[src/rtl/spi_flash_read_cache.sv]
// spi_flash_read_cache
//   Direct-mapped, one-word-per-line read cache in front of MappedSPIFlash.
//   Hits return data the cycle after the strobe; misses run one flash read
//   and fill the indexed line. Flash is never written through this block.
//   Optional feature macro: FLASH_CACHE_PREFETCH_EN (sequential next-line
//   prefetch after each demand fill).
// Ports
//   i_clk                 system clock
//   i_reset               synchronous active-low reset
//   i_mem_rstrb           CPU read strobe (1-cycle pulse)
//   i_mem_word_address    CPU word address, sampled with i_mem_rstrb
//   o_mem_rdata           read data, valid in the first cycle o_mem_rbusy is low
//   o_mem_rbusy           high while a CPU read is outstanding
//   i_cache_flush         1-cycle pulse, invalidates all lines
//   o_flash_rstrb         read strobe to MappedSPIFlash (1-cycle pulse)
//   o_flash_word_address  word address to MappedSPIFlash, held until fill done
//   i_flash_rdata         read data from MappedSPIFlash
//   i_flash_rbusy         busy from MappedSPIFlash
module spi_flash_read_cache #(
  parameter int unsigned ADDR_W     = 20,
  parameter int unsigned LINES_LOG2 = 4
) (
  input  logic              i_clk,
  input  logic              i_reset,
  input  logic              i_mem_rstrb,
  input  logic [ADDR_W-1:0] i_mem_word_address,
  output logic [31:0]       o_mem_rdata,
  output logic              o_mem_rbusy,
  input  logic              i_cache_flush,
  output logic              o_flash_rstrb,
  output logic [ADDR_W-1:0] o_flash_word_address,
  input  logic [31:0]       i_flash_rdata,
  input  logic              i_flash_rbusy
);

  localparam int unsigned LINES  = 1 << LINES_LOG2;
  localparam int unsigned TAG_W  = ADDR_W - LINES_LOG2;
  localparam int unsigned DATA_W = 32;

`ifdef FLASH_CACHE_PREFETCH_EN
  typedef enum logic [2:0] {
    S_IDLE, S_ISSUE, S_SETTLE, S_WAIT, S_PF_ISSUE, S_PF_SETTLE, S_PF_WAIT
  } state_t;
`else
  typedef enum logic [1:0] {
    S_IDLE, S_ISSUE, S_SETTLE, S_WAIT
  } state_t;
`endif

  state_t                  r_state, w_state_nxt;
  logic [LINES-1:0]        r_valid;
  logic [TAG_W-1:0]        r_tag  [LINES];
  logic [DATA_W-1:0]       r_data [LINES];
  logic [DATA_W-1:0]       r_mem_rdata, w_mem_rdata_nxt;
  logic                    r_mem_rbusy, w_mem_rbusy_nxt;
  logic                    r_flash_rstrb, w_flash_rstrb_nxt;
  logic [ADDR_W-1:0]       r_flash_addr, w_flash_addr_nxt;
  // Set when a flush lands while a fill is in flight: that fill must not
  // mark its line valid.
  logic                    r_kill, w_kill_nxt;

  logic                    w_req;
  logic [ADDR_W-1:0]       w_lk_addr;
  logic [LINES_LOG2-1:0]   w_lk_idx;
  logic                    w_hit;
  logic                    w_line_we;
  logic [LINES_LOG2-1:0]   w_fill_idx;
  logic [TAG_W-1:0]        w_fill_tag;

`ifdef FLASH_CACHE_PREFETCH_EN
  // A CPU strobe that arrives during a prefetch is parked here and replayed
  // as a normal lookup once the prefetch line is written.
  logic                    r_held, w_held_nxt;
  logic [ADDR_W-1:0]       r_held_addr, w_held_addr_nxt;
  logic [ADDR_W-1:0]       w_pf_addr;
  logic [LINES_LOG2-1:0]   w_pf_idx;
  logic                    w_pf_hit;

  assign w_req     = (i_mem_rstrb & ~r_mem_rbusy) | r_held;
  assign w_lk_addr = r_held ? r_held_addr : i_mem_word_address;
  assign w_pf_addr = r_flash_addr + ADDR_W'(1);
  assign w_pf_idx  = w_pf_addr[LINES_LOG2-1:0];
  assign w_pf_hit  = r_valid[w_pf_idx] && (r_tag[w_pf_idx] == w_pf_addr[ADDR_W-1:LINES_LOG2]);
`else
  assign w_req     = i_mem_rstrb;
  assign w_lk_addr = i_mem_word_address;
`endif

  assign w_lk_idx   = w_lk_addr[LINES_LOG2-1:0];
  assign w_hit      = r_valid[w_lk_idx] && (r_tag[w_lk_idx] == w_lk_addr[ADDR_W-1:LINES_LOG2]);
  // The flash address register doubles as the fill address for the line.
  assign w_fill_idx = r_flash_addr[LINES_LOG2-1:0];
  assign w_fill_tag = r_flash_addr[ADDR_W-1:LINES_LOG2];

  // Next-state and next-output logic.
  always_comb begin
    w_state_nxt       = r_state;
    w_mem_rdata_nxt   = r_mem_rdata;
    w_mem_rbusy_nxt   = r_mem_rbusy;
    w_flash_rstrb_nxt = 1'b0;
    w_flash_addr_nxt  = r_flash_addr;
    w_kill_nxt        = r_kill | i_cache_flush;
    w_line_we         = 1'b0;
`ifdef FLASH_CACHE_PREFETCH_EN
    w_held_nxt        = r_held;
    w_held_addr_nxt   = r_held_addr;
`endif
    case (r_state)
      S_IDLE: begin
        if (w_req) begin
`ifdef FLASH_CACHE_PREFETCH_EN
          w_held_nxt = 1'b0;
`endif
          if (w_hit) begin
            w_mem_rdata_nxt = r_data[w_lk_idx];
            w_mem_rbusy_nxt = 1'b0;
          end else begin
            w_mem_rbusy_nxt   = 1'b1;
            w_flash_rstrb_nxt = 1'b1;
            w_flash_addr_nxt  = w_lk_addr;
            w_kill_nxt        = i_cache_flush;
            w_state_nxt       = S_ISSUE;
          end
        end
      end
      S_ISSUE:  w_state_nxt = S_SETTLE;
      // Controller raises rbusy one cycle after it sees the strobe.
      S_SETTLE: w_state_nxt = S_WAIT;
      S_WAIT: begin
        if (!i_flash_rbusy) begin
          w_mem_rdata_nxt = i_flash_rdata;
          w_mem_rbusy_nxt = 1'b0;
          w_line_we       = 1'b1;
          w_state_nxt     = S_IDLE;
`ifdef FLASH_CACHE_PREFETCH_EN
          if (!w_pf_hit) begin
            w_flash_rstrb_nxt = 1'b1;
            w_flash_addr_nxt  = w_pf_addr;
            w_kill_nxt        = i_cache_flush;
            w_state_nxt       = S_PF_ISSUE;
          end
`endif
        end
      end
`ifdef FLASH_CACHE_PREFETCH_EN
      S_PF_ISSUE, S_PF_SETTLE, S_PF_WAIT: begin
        if (i_mem_rstrb && !r_mem_rbusy) begin
          w_held_nxt      = 1'b1;
          w_held_addr_nxt = i_mem_word_address;
          w_mem_rbusy_nxt = 1'b1;
        end
        if (r_state == S_PF_ISSUE) begin
          w_state_nxt = S_PF_SETTLE;
        end else if (r_state == S_PF_SETTLE) begin
          w_state_nxt = S_PF_WAIT;
        end else if (!i_flash_rbusy) begin
          w_line_we   = 1'b1;
          w_state_nxt = S_IDLE;
        end
      end
`endif
      default: w_state_nxt = S_IDLE;
    endcase
  end

  // State, output and control registers.
  always_ff @(posedge i_clk) begin
    if (!i_reset) begin
      r_state       <= S_IDLE;
      r_mem_rdata   <= '0;
      r_mem_rbusy   <= 1'b0;
      r_flash_rstrb <= 1'b0;
      r_flash_addr  <= '0;
      r_kill        <= 1'b0;
`ifdef FLASH_CACHE_PREFETCH_EN
      r_held        <= 1'b0;
      r_held_addr   <= '0;
`endif
    end else begin
      r_state       <= w_state_nxt;
      r_mem_rdata   <= w_mem_rdata_nxt;
      r_mem_rbusy   <= w_mem_rbusy_nxt;
      r_flash_rstrb <= w_flash_rstrb_nxt;
      r_flash_addr  <= w_flash_addr_nxt;
      r_kill        <= w_kill_nxt;
`ifdef FLASH_CACHE_PREFETCH_EN
      r_held        <= w_held_nxt;
      r_held_addr   <= w_held_addr_nxt;
`endif
    end
  end

  // Valid bits: flush wins over a fill landing in the same cycle.
  always_ff @(posedge i_clk) begin
    if (!i_reset) begin
      r_valid <= '0;
    end else if (i_cache_flush) begin
      r_valid <= '0;
    end else if (w_line_we) begin
      r_valid[w_fill_idx] <= ~r_kill;
    end
  end

  // Tag/data storage; a fill overwrites the indexed line unconditionally.
  always_ff @(posedge i_clk) begin
    if (i_reset && w_line_we) begin
      r_tag[w_fill_idx]  <= w_fill_tag;
      r_data[w_fill_idx] <= i_flash_rdata;
    end
  end

  assign o_mem_rdata          = r_mem_rdata;
  assign o_mem_rbusy          = r_mem_rbusy;
  assign o_flash_rstrb        = r_flash_rstrb;
  assign o_flash_word_address = r_flash_addr;

endmodule

[config.mk]
export PLATFORM = asap7
export DESIGN_NAME = spi_flash_read_cache
export DESIGN_NICKNAME = d
export VERILOG_FILES = /design/src/rtl/spi_flash_read_cache.sv
export SDC_FILE = /design/constraint.sdc
export NUM_CORES = 1
export LEC_CHECK = 0
export ABC_AREA = 1
export BUFFER_PORTS_ARGS = -buffer_cell BUFx3_ASAP7_75t_R
export CORE_ASPECT_RATIO = 0.7
export CORE_MARGIN = 1
export CORE_UTILIZATION = 60
export CORNER = TC
export DETAILED_ROUTE_END_ITERATION = 12
export PLACE_DENSITY = 0.79
export RECOVER_POWER = 100
export SLEW_MARGIN = 20
export SYNTH_ARGS = -nofsm -noshare
export SYNTH_HDL_FRONTEND = slang
export SYNTH_SLANG_ARGS = --single-unit
[constraint.sdc]
# times in ps, capacitances in fF
create_clock -name i_clk -period 490 [get_ports i_clk]
set_input_delay 24.5 -clock i_clk [delete_from_list [all_inputs] [get_ports i_clk]]
set_output_delay 24.5 -clock i_clk [all_outputs]
set_load 2 [all_outputs]
==> metrics.cfg, run 1 <==
[clock_network]
cts_max_path_buffers=3
root_buffer=BUFx8
clk_pin_slew_worst_paths_ps=18
tritoncts=built
cts_made_buffers=43
clock-sinks=841
cts_resized=0
clk_latency_ps=107
htreeDepth=2

[synthesis]
synth_top_cells_by_count=844 x NAND2x1, 841 x DFFHQNx1, 655 x OA21x2
synthSimpleGateAreaFrac=0.198
yosysSeqAreaShare=0.405
syn_inst=4833
synth_top_area_share=0.405
synth_area_leaders=DFFHQNx1 41%, NAND2x1 12%, OA21x2 11%, AO21x1 8.9%, AOI21x1 5.9%
ys_types=25
synth.most_common_cell=NAND2x1
yosysWarnings=1
synthFlopType=DFFHQNx1
syn_area_um2=605
synthAdderAreaFrac=0
syn_nets=4890
async_reset_ff_frac=0
yosysTopAreaCell=DFFHQNx1
synth_compound_area_frac=0.317
synth_seq_cells=841
syn_area_per_cell_um2=0.125
synth_comb_area_leader=compound AO/OA/AOI/OAI gates
synth_xor_area_frac=0.000265

[cells_and_area]
multi_input_area_um2=312
regArea_um2=245
layout-drive-gt1-share=0.266
final_util=0.635
nFillCells=5118
nets=4961
area_growth_pct=5.21
antennaDiodeCount=0

[route]
wl_mm=13.7
dr_wl_m4_mm=2.14
viasPerCell=8.20
num_vias=42500
drc=0
dr.pass1.iters=4
wl_m2_mm=5.38
final_antenna_net_count=0
drt-initial-drc-count=767
post_drt_wl_per_cell_um=2.63
dr_wl_m3_mm=5.98

[grt]
grt_overflow=0
grt_pass1_vias=36400
grt_pass1_wl_mm=20.7
grt_max_degree=134
track_usage=0.140

[pwr]
max-vdd-ir-drop_uv=4730
total_power_mw=4.28
power.leakage_nw=602
p_per_area_nw_per_um2=6720

[min_path]
hold_end=r_data[10][16]
min_path_cells=4
hp-class=input port to flop
holdCritStartpoint=i_flash_rdata[16]

[sta]
holdWs_ps=9.06
fin_tns_setup_ps=0
min_period_over_period=0.934
slew-limit-headroom=0.0568
drv_slew=0
finalClockSkew_ps=13.5
worstMarginPinSlew_ps=302
grt_setup_unrepaired=no
finalCriticalPeriod_ps=457
setup_slack_ps=32.5
hold_viol_final=0
finalSetupViolations=0
max_freq_ghz=2.19

[critical_path]
crit_path_start_kind=flop
r2r_slack_ps=33
critical_path_class=flop to flop
cpPeakStageDelay_ps=89
crit_required_ps=576
worst_setup_path_end_kind=flop
crit_slowest_cell=BUFx2
worstReg2RegEnd=r_data[14][26]
critPathArrivalTime_ps=543
worstRegToRegCells=9
cp_cell_sequence=NOR2x1, AND2x2, AND3x1, AND3x1, NAND2x1, BUFx2, NAND2x1, OA21x2, BUFx2
reg2reg_from=r_state[1]
crit_fanout=38

[floorplanning]
start_util=0.604
row_count=98
coreArea_um2=1000
fp.dieH_um=28.6
die-area_um2=1140
die_w_um=40.0
io_pins=111

[placement]
place_ws_ps=17.7
place_congestion=0.577
port_buffers=110
post-dp-hpwl_mm=8.45

[run]
max_cap_viol_count=0

[outcome]
status=finished clean

-- placed cells by master (no fill, tap or decap), types with 4 or more instances in the layout --
master / n
NOR2x1: 273
INVx2: 4
INVx8: 4
AOI22x1: 15
OR3x1: 61
BUFx3: 88
BUFx8: 6
INVx1: 361
AO21x1: 614
BUFx10: 17
INVx3: 4
BUFx2: 326
OAI21x1: 212
BUFx4f: 11
BUFx24: 4
NAND3x1: 49
NOR3x1: 4
OA211x2: 73
BUFx16f: 38
DFFHQNx1: 841
NAND2x1: 844
BUFx6f: 25
AND3x1: 45
AOI21x1: 305
AND2x2: 50
OA21x2: 655
-- where the power goes --
group	switching (mW)	internal, mW	leakage [nW]
Clock	0.724	0.776	28.9
Combinational	0.323	0.254	393
Sequential	0.0614	2.14	180
-- layer usage --
layer | vias to the layer above | track usage | part of all wire
M1 | 16000 | - | -
M2 | 23200 | 0.379 | 0.39
M3 | 3071 | 0.254 | 0.44
M4 | 177 | 0.0414 | 0.16
M5 | 0 | 0.0133 | 0.012
M6 | 0 | 0 | 0
M7 | - | 0 | 0
-- layout make-up --
cell class / count / share of cell area
timing repair buffer: 448 / 0.0585
inverter: 368 / 0.0259
tap: 246 / 0.0113
clock buffer: 69 / 0.0282
multi-input combinational: 3202 / 0.489
sequential: 841 / 0.385
clock inverter: 9 / 0.00181
-- what timing repair did --
action / 4_1_cts / 5_1_grt
hold buffers: 205 / 0
setup endpoints to repair: 0 / 0
hold endpoints to repair: 551 / 0
setup buffers: 0 / 0
-- worst max-delay path, delay by kind of cell, from the launching register on --
kind            cells  cell delay, ps
compound gates      1              27
buf+inv             2             108
simple gates        6             205
flops               1              67
-- flip-flops by register name, summed over array words and instances (netlist names) --
name,count
o_flash_rstrb,1
r_tag,256
o_mem_rdata,32
r_kill,1
o_mem_rbusy,1
r_data,512
r_valid,16
r_state,2
o_flash_word_address,20
-- worst max path at each step --
stage / start / end / slack (ps) / cells after the start
after floorplan: i_mem_word_address[0] / o_flash_word_address[11] / 118 / 16
after global placement: i_mem_word_address[0] / o_mem_rdata[9] / 21 / 17
after detailed placement: i_mem_word_address[0] / o_mem_rdata[10] / 18 / 17
after CTS: r_tag[12][10] / o_flash_word_address[15] / 69 / 17
after global routing: r_state[0] / r_data[13][24] / 20 / 9
final: r_state[1] / r_data[14][26] / 33 / 9
-- cells by family (layout without fill, tap and decap cells) --
group | after synthesis | in the layout
flip-flops | 841 | 841
buffers and inverters | 790 | 894
AO/OA/AOI/OAI | 1875 | 1875
AND/OR/NAND/NOR | 1326 | 1326
XOR/XNOR | 1 | 1
-- through the flow --
| stage | instances | cell area (um^2) |
|---|---|---|
| after floorplan | 4833 | 605 |
| after global placement | 4900 | 607 |
| after detailed placement | 4900 | 607 |
| after CTS | 5183 | 641 |
| after global routing | 5183 | 637 |
| final | 5183 | 637 |
Power figures use the tool's default switching activity.
==> run 2: changes to the inputs <==
--- a/config.mk
+++ b/config.mk
@@ -12,8 +12,8 @@
 export CORE_UTILIZATION = 60
 export CORNER = TC
 export DETAILED_ROUTE_END_ITERATION = 12
+export GPL_TIMING_DRIVEN = 0
 export PLACE_DENSITY = 0.79
-export RECOVER_POWER = 100
 export SLEW_MARGIN = 20
 export SYNTH_ARGS = -nofsm -noshare
 export SYNTH_HDL_FRONTEND = slang
==> metrics.cfg, run 2 (same netlist as run 1, synthesis figures left out) <==
[floorplanning]
io_pins=111  ; unchanged
fp.dieH_um=28.6  ; unchanged
row_count=98  ; unchanged
coreArea_um2=1000  ; unchanged
die_w_um=40.0  ; unchanged
die-area_um2=1140  ; unchanged
start_util=0.604  ; unchanged

[pwr]
p_per_area_nw_per_um2=6600  ; -1.8%
total_power_mw=4.32  ; +0.86%
power.leakage_nw=625  ; +3.7%
max-vdd-ir-drop_uv=4400  ; -6.9%

[sta]
drv_slew=0  ; unchanged
slew-limit-headroom=0.578  ; +0.522
finalSetupViolations=0  ; unchanged
max_freq_ghz=2.06  ; -5.9%
min_period_over_period=0.992  ; +0.0588
fin_tns_setup_ps=0  ; unchanged
hold_viol_final=0  ; unchanged
grt_setup_unrepaired=no
finalClockSkew_ps=14.0  ; +0.481 ps
worstMarginPinSlew_ps=135  ; -167 ps
finalCriticalPeriod_ps=486  ; +28.8 ps

[clock_network]
clk_pin_slew_worst_paths_ps=17  ; about the same
tritoncts=built
cts_max_path_buffers=3  ; unchanged
clock-sinks=841  ; unchanged
clk_latency_ps=109  ; +2 ps
htreeDepth=2  ; unchanged
root_buffer=BUFx8
cts_made_buffers=43  ; unchanged

[cells_and_area]
final_common_cell=NAND2x1
largest_reg_flops=512  ; unchanged
nets=5245  ; +5.7%
area_growth_pct=8.06
antennaDiodeCount=0  ; unchanged
final_cell_mix=844 x NAND2x1, 841 x DFFHQNx1, 655 x OA21x2
top_register=r_data
final_util=0.652  ; +0.0173
layout-drive-gt1-share=0.305  ; +0.0389

[critical_path]
critical_path_class=flop to flop
cp_cell_sequence=NOR2x1, AND2x2, AND3x1, AND3x1, NAND2x1, BUFx2, BUFx2, OA21x2, BUFx2
worstReg2RegEnd=r_data[11][0]
path_delay_family=simple AND/OR/NAND/NOR gates
crit_required_ps=586  ; +11 ps
cp.depth=9  ; unchanged
worstRegToRegCells=9  ; unchanged
reg2reg_from=r_state[0]
crit_path_start_kind=flop
worst_setup_path_end_kind=flop
crit_slowest_cell=DFFHQNx1
r2r_slack_ps=4  ; -29 ps
worstSetupStartpoint=r_state[0]
cpPeakStageDelay_ps=65  ; -24 ps
critPathArrivalTime_ps=583  ; +40 ps
cp_common_cell=BUFx2
crit_buf_inv=3  ; +1
crit_fanout=10  ; -74%
critPathCapture=r_data[11][0]

[grt]
grt_max_degree=27  ; -80%
grt_pass1_wl_mm=27.9  ; +35%
track_usage=0.209  ; +0.0687
grt_pass1_vias=39800  ; +9.4%
grt_overflow=0  ; unchanged

[route]
dr.pass1.iters=6  ; +2
num_vias=48800  ; +15%
viasPerCell=8.92  ; +8.8%
post_drt_wl_per_cell_um=3.78  ; +43%
drt-initial-drc-count=1013  ; +32%
wl_mm=20.6  ; +51%
final_antenna_net_count=0  ; unchanged
drc=0  ; unchanged

[placement]
place_congestion=0.711  ; +23%
post-dp-hpwl_mm=15.1  ; +78%
port_buffers=105  ; -4.5%

[min_path]
hp-class=input port to flop

[run]
max_cap_viol_count=0  ; unchanged

[outcome]
status=finished clean

==> run 2: changes by cell type in the layout (fill, tap and decap cells not counted), sizes merged <==
cell | before | now
BUF | 517 | 798
INV | 376 | 377
==> run 2: stage by stage <==
step                instance area [um^2]  std cells  setup WS (ps)  hold WS (ps)
floorplan                            605       4833            118          29.6
global placement                     622       5184           8.41          48.2
detailed placement                   622       5184           4.75          48.3
CTS                                  654       5464           23.8        0.0760
global route                         654       5465           6.60          1.03
finish                               654       5465           3.72          5.00
==> run 2: worst min path at each step <==
stage	startpoint	to	slack, ps	cells after the start
2_1_floorplan	i_cache_flush	r_kill	30	2
3_3_place_gp	i_cache_flush	r_kill	48	3
3_5_place_dp	i_cache_flush	r_kill	48	3
4_1_cts	i_flash_rdata[5]	r_data[11][5]	0.08	4
5_1_grt	i_flash_rdata[8]	r_data[0][8]	1	5
6_report	i_flash_rdata[8]	r_data[0][8]	5	5
==> run 2: layer usage <==
metal  vias to the layer above  GRT usage  routed length [um]
M4                         633      0.198                5810
M5                         122     0.0235                 372
M7                           -          0                   2
M6                           2    0.00389                 140
M1                       16600          -                   -
M2                       25700      0.484                6360
M3                        5738      0.336                7960
==> run 2: cell type report <==
type | instances | area (um^2)
fillers | 5354 | 349
multi-input cells | 3202 | 312
flip-flops and latches | 841 | 245
plain buffers | 422 | 32.3
repair buffers | 310 | 24.1
clock buffers | 66 | 16.3
inverters | 368 | 16.2
well taps | 246 | 7.17
clock inverters | 10 | 1.20
==> run 2: power by group <==
part	internal [mW]	leakage, nW	switching, mW
Clock	0.701	26.3	0.738
Combinational	0.276	418	0.413
Sequential	2.14	180	0.0487
Total	3.12	625	1.20
==> run 2: tightest hold or removal path: cells and delay by family <==
family,cells,cell delay [ps]
buffers and inverters,4,76
AO/OA/AOI/OAI,1,23
==> run 2: timing repair <==
| item | in CTS | in global routing |
|---|---|---|
| hold buffers | 204 | 1 |
| hold endpoints to repair | 571 | 1 |
| resized for setup | 0 | 0 |
| setup buffers | 0 | 0 |
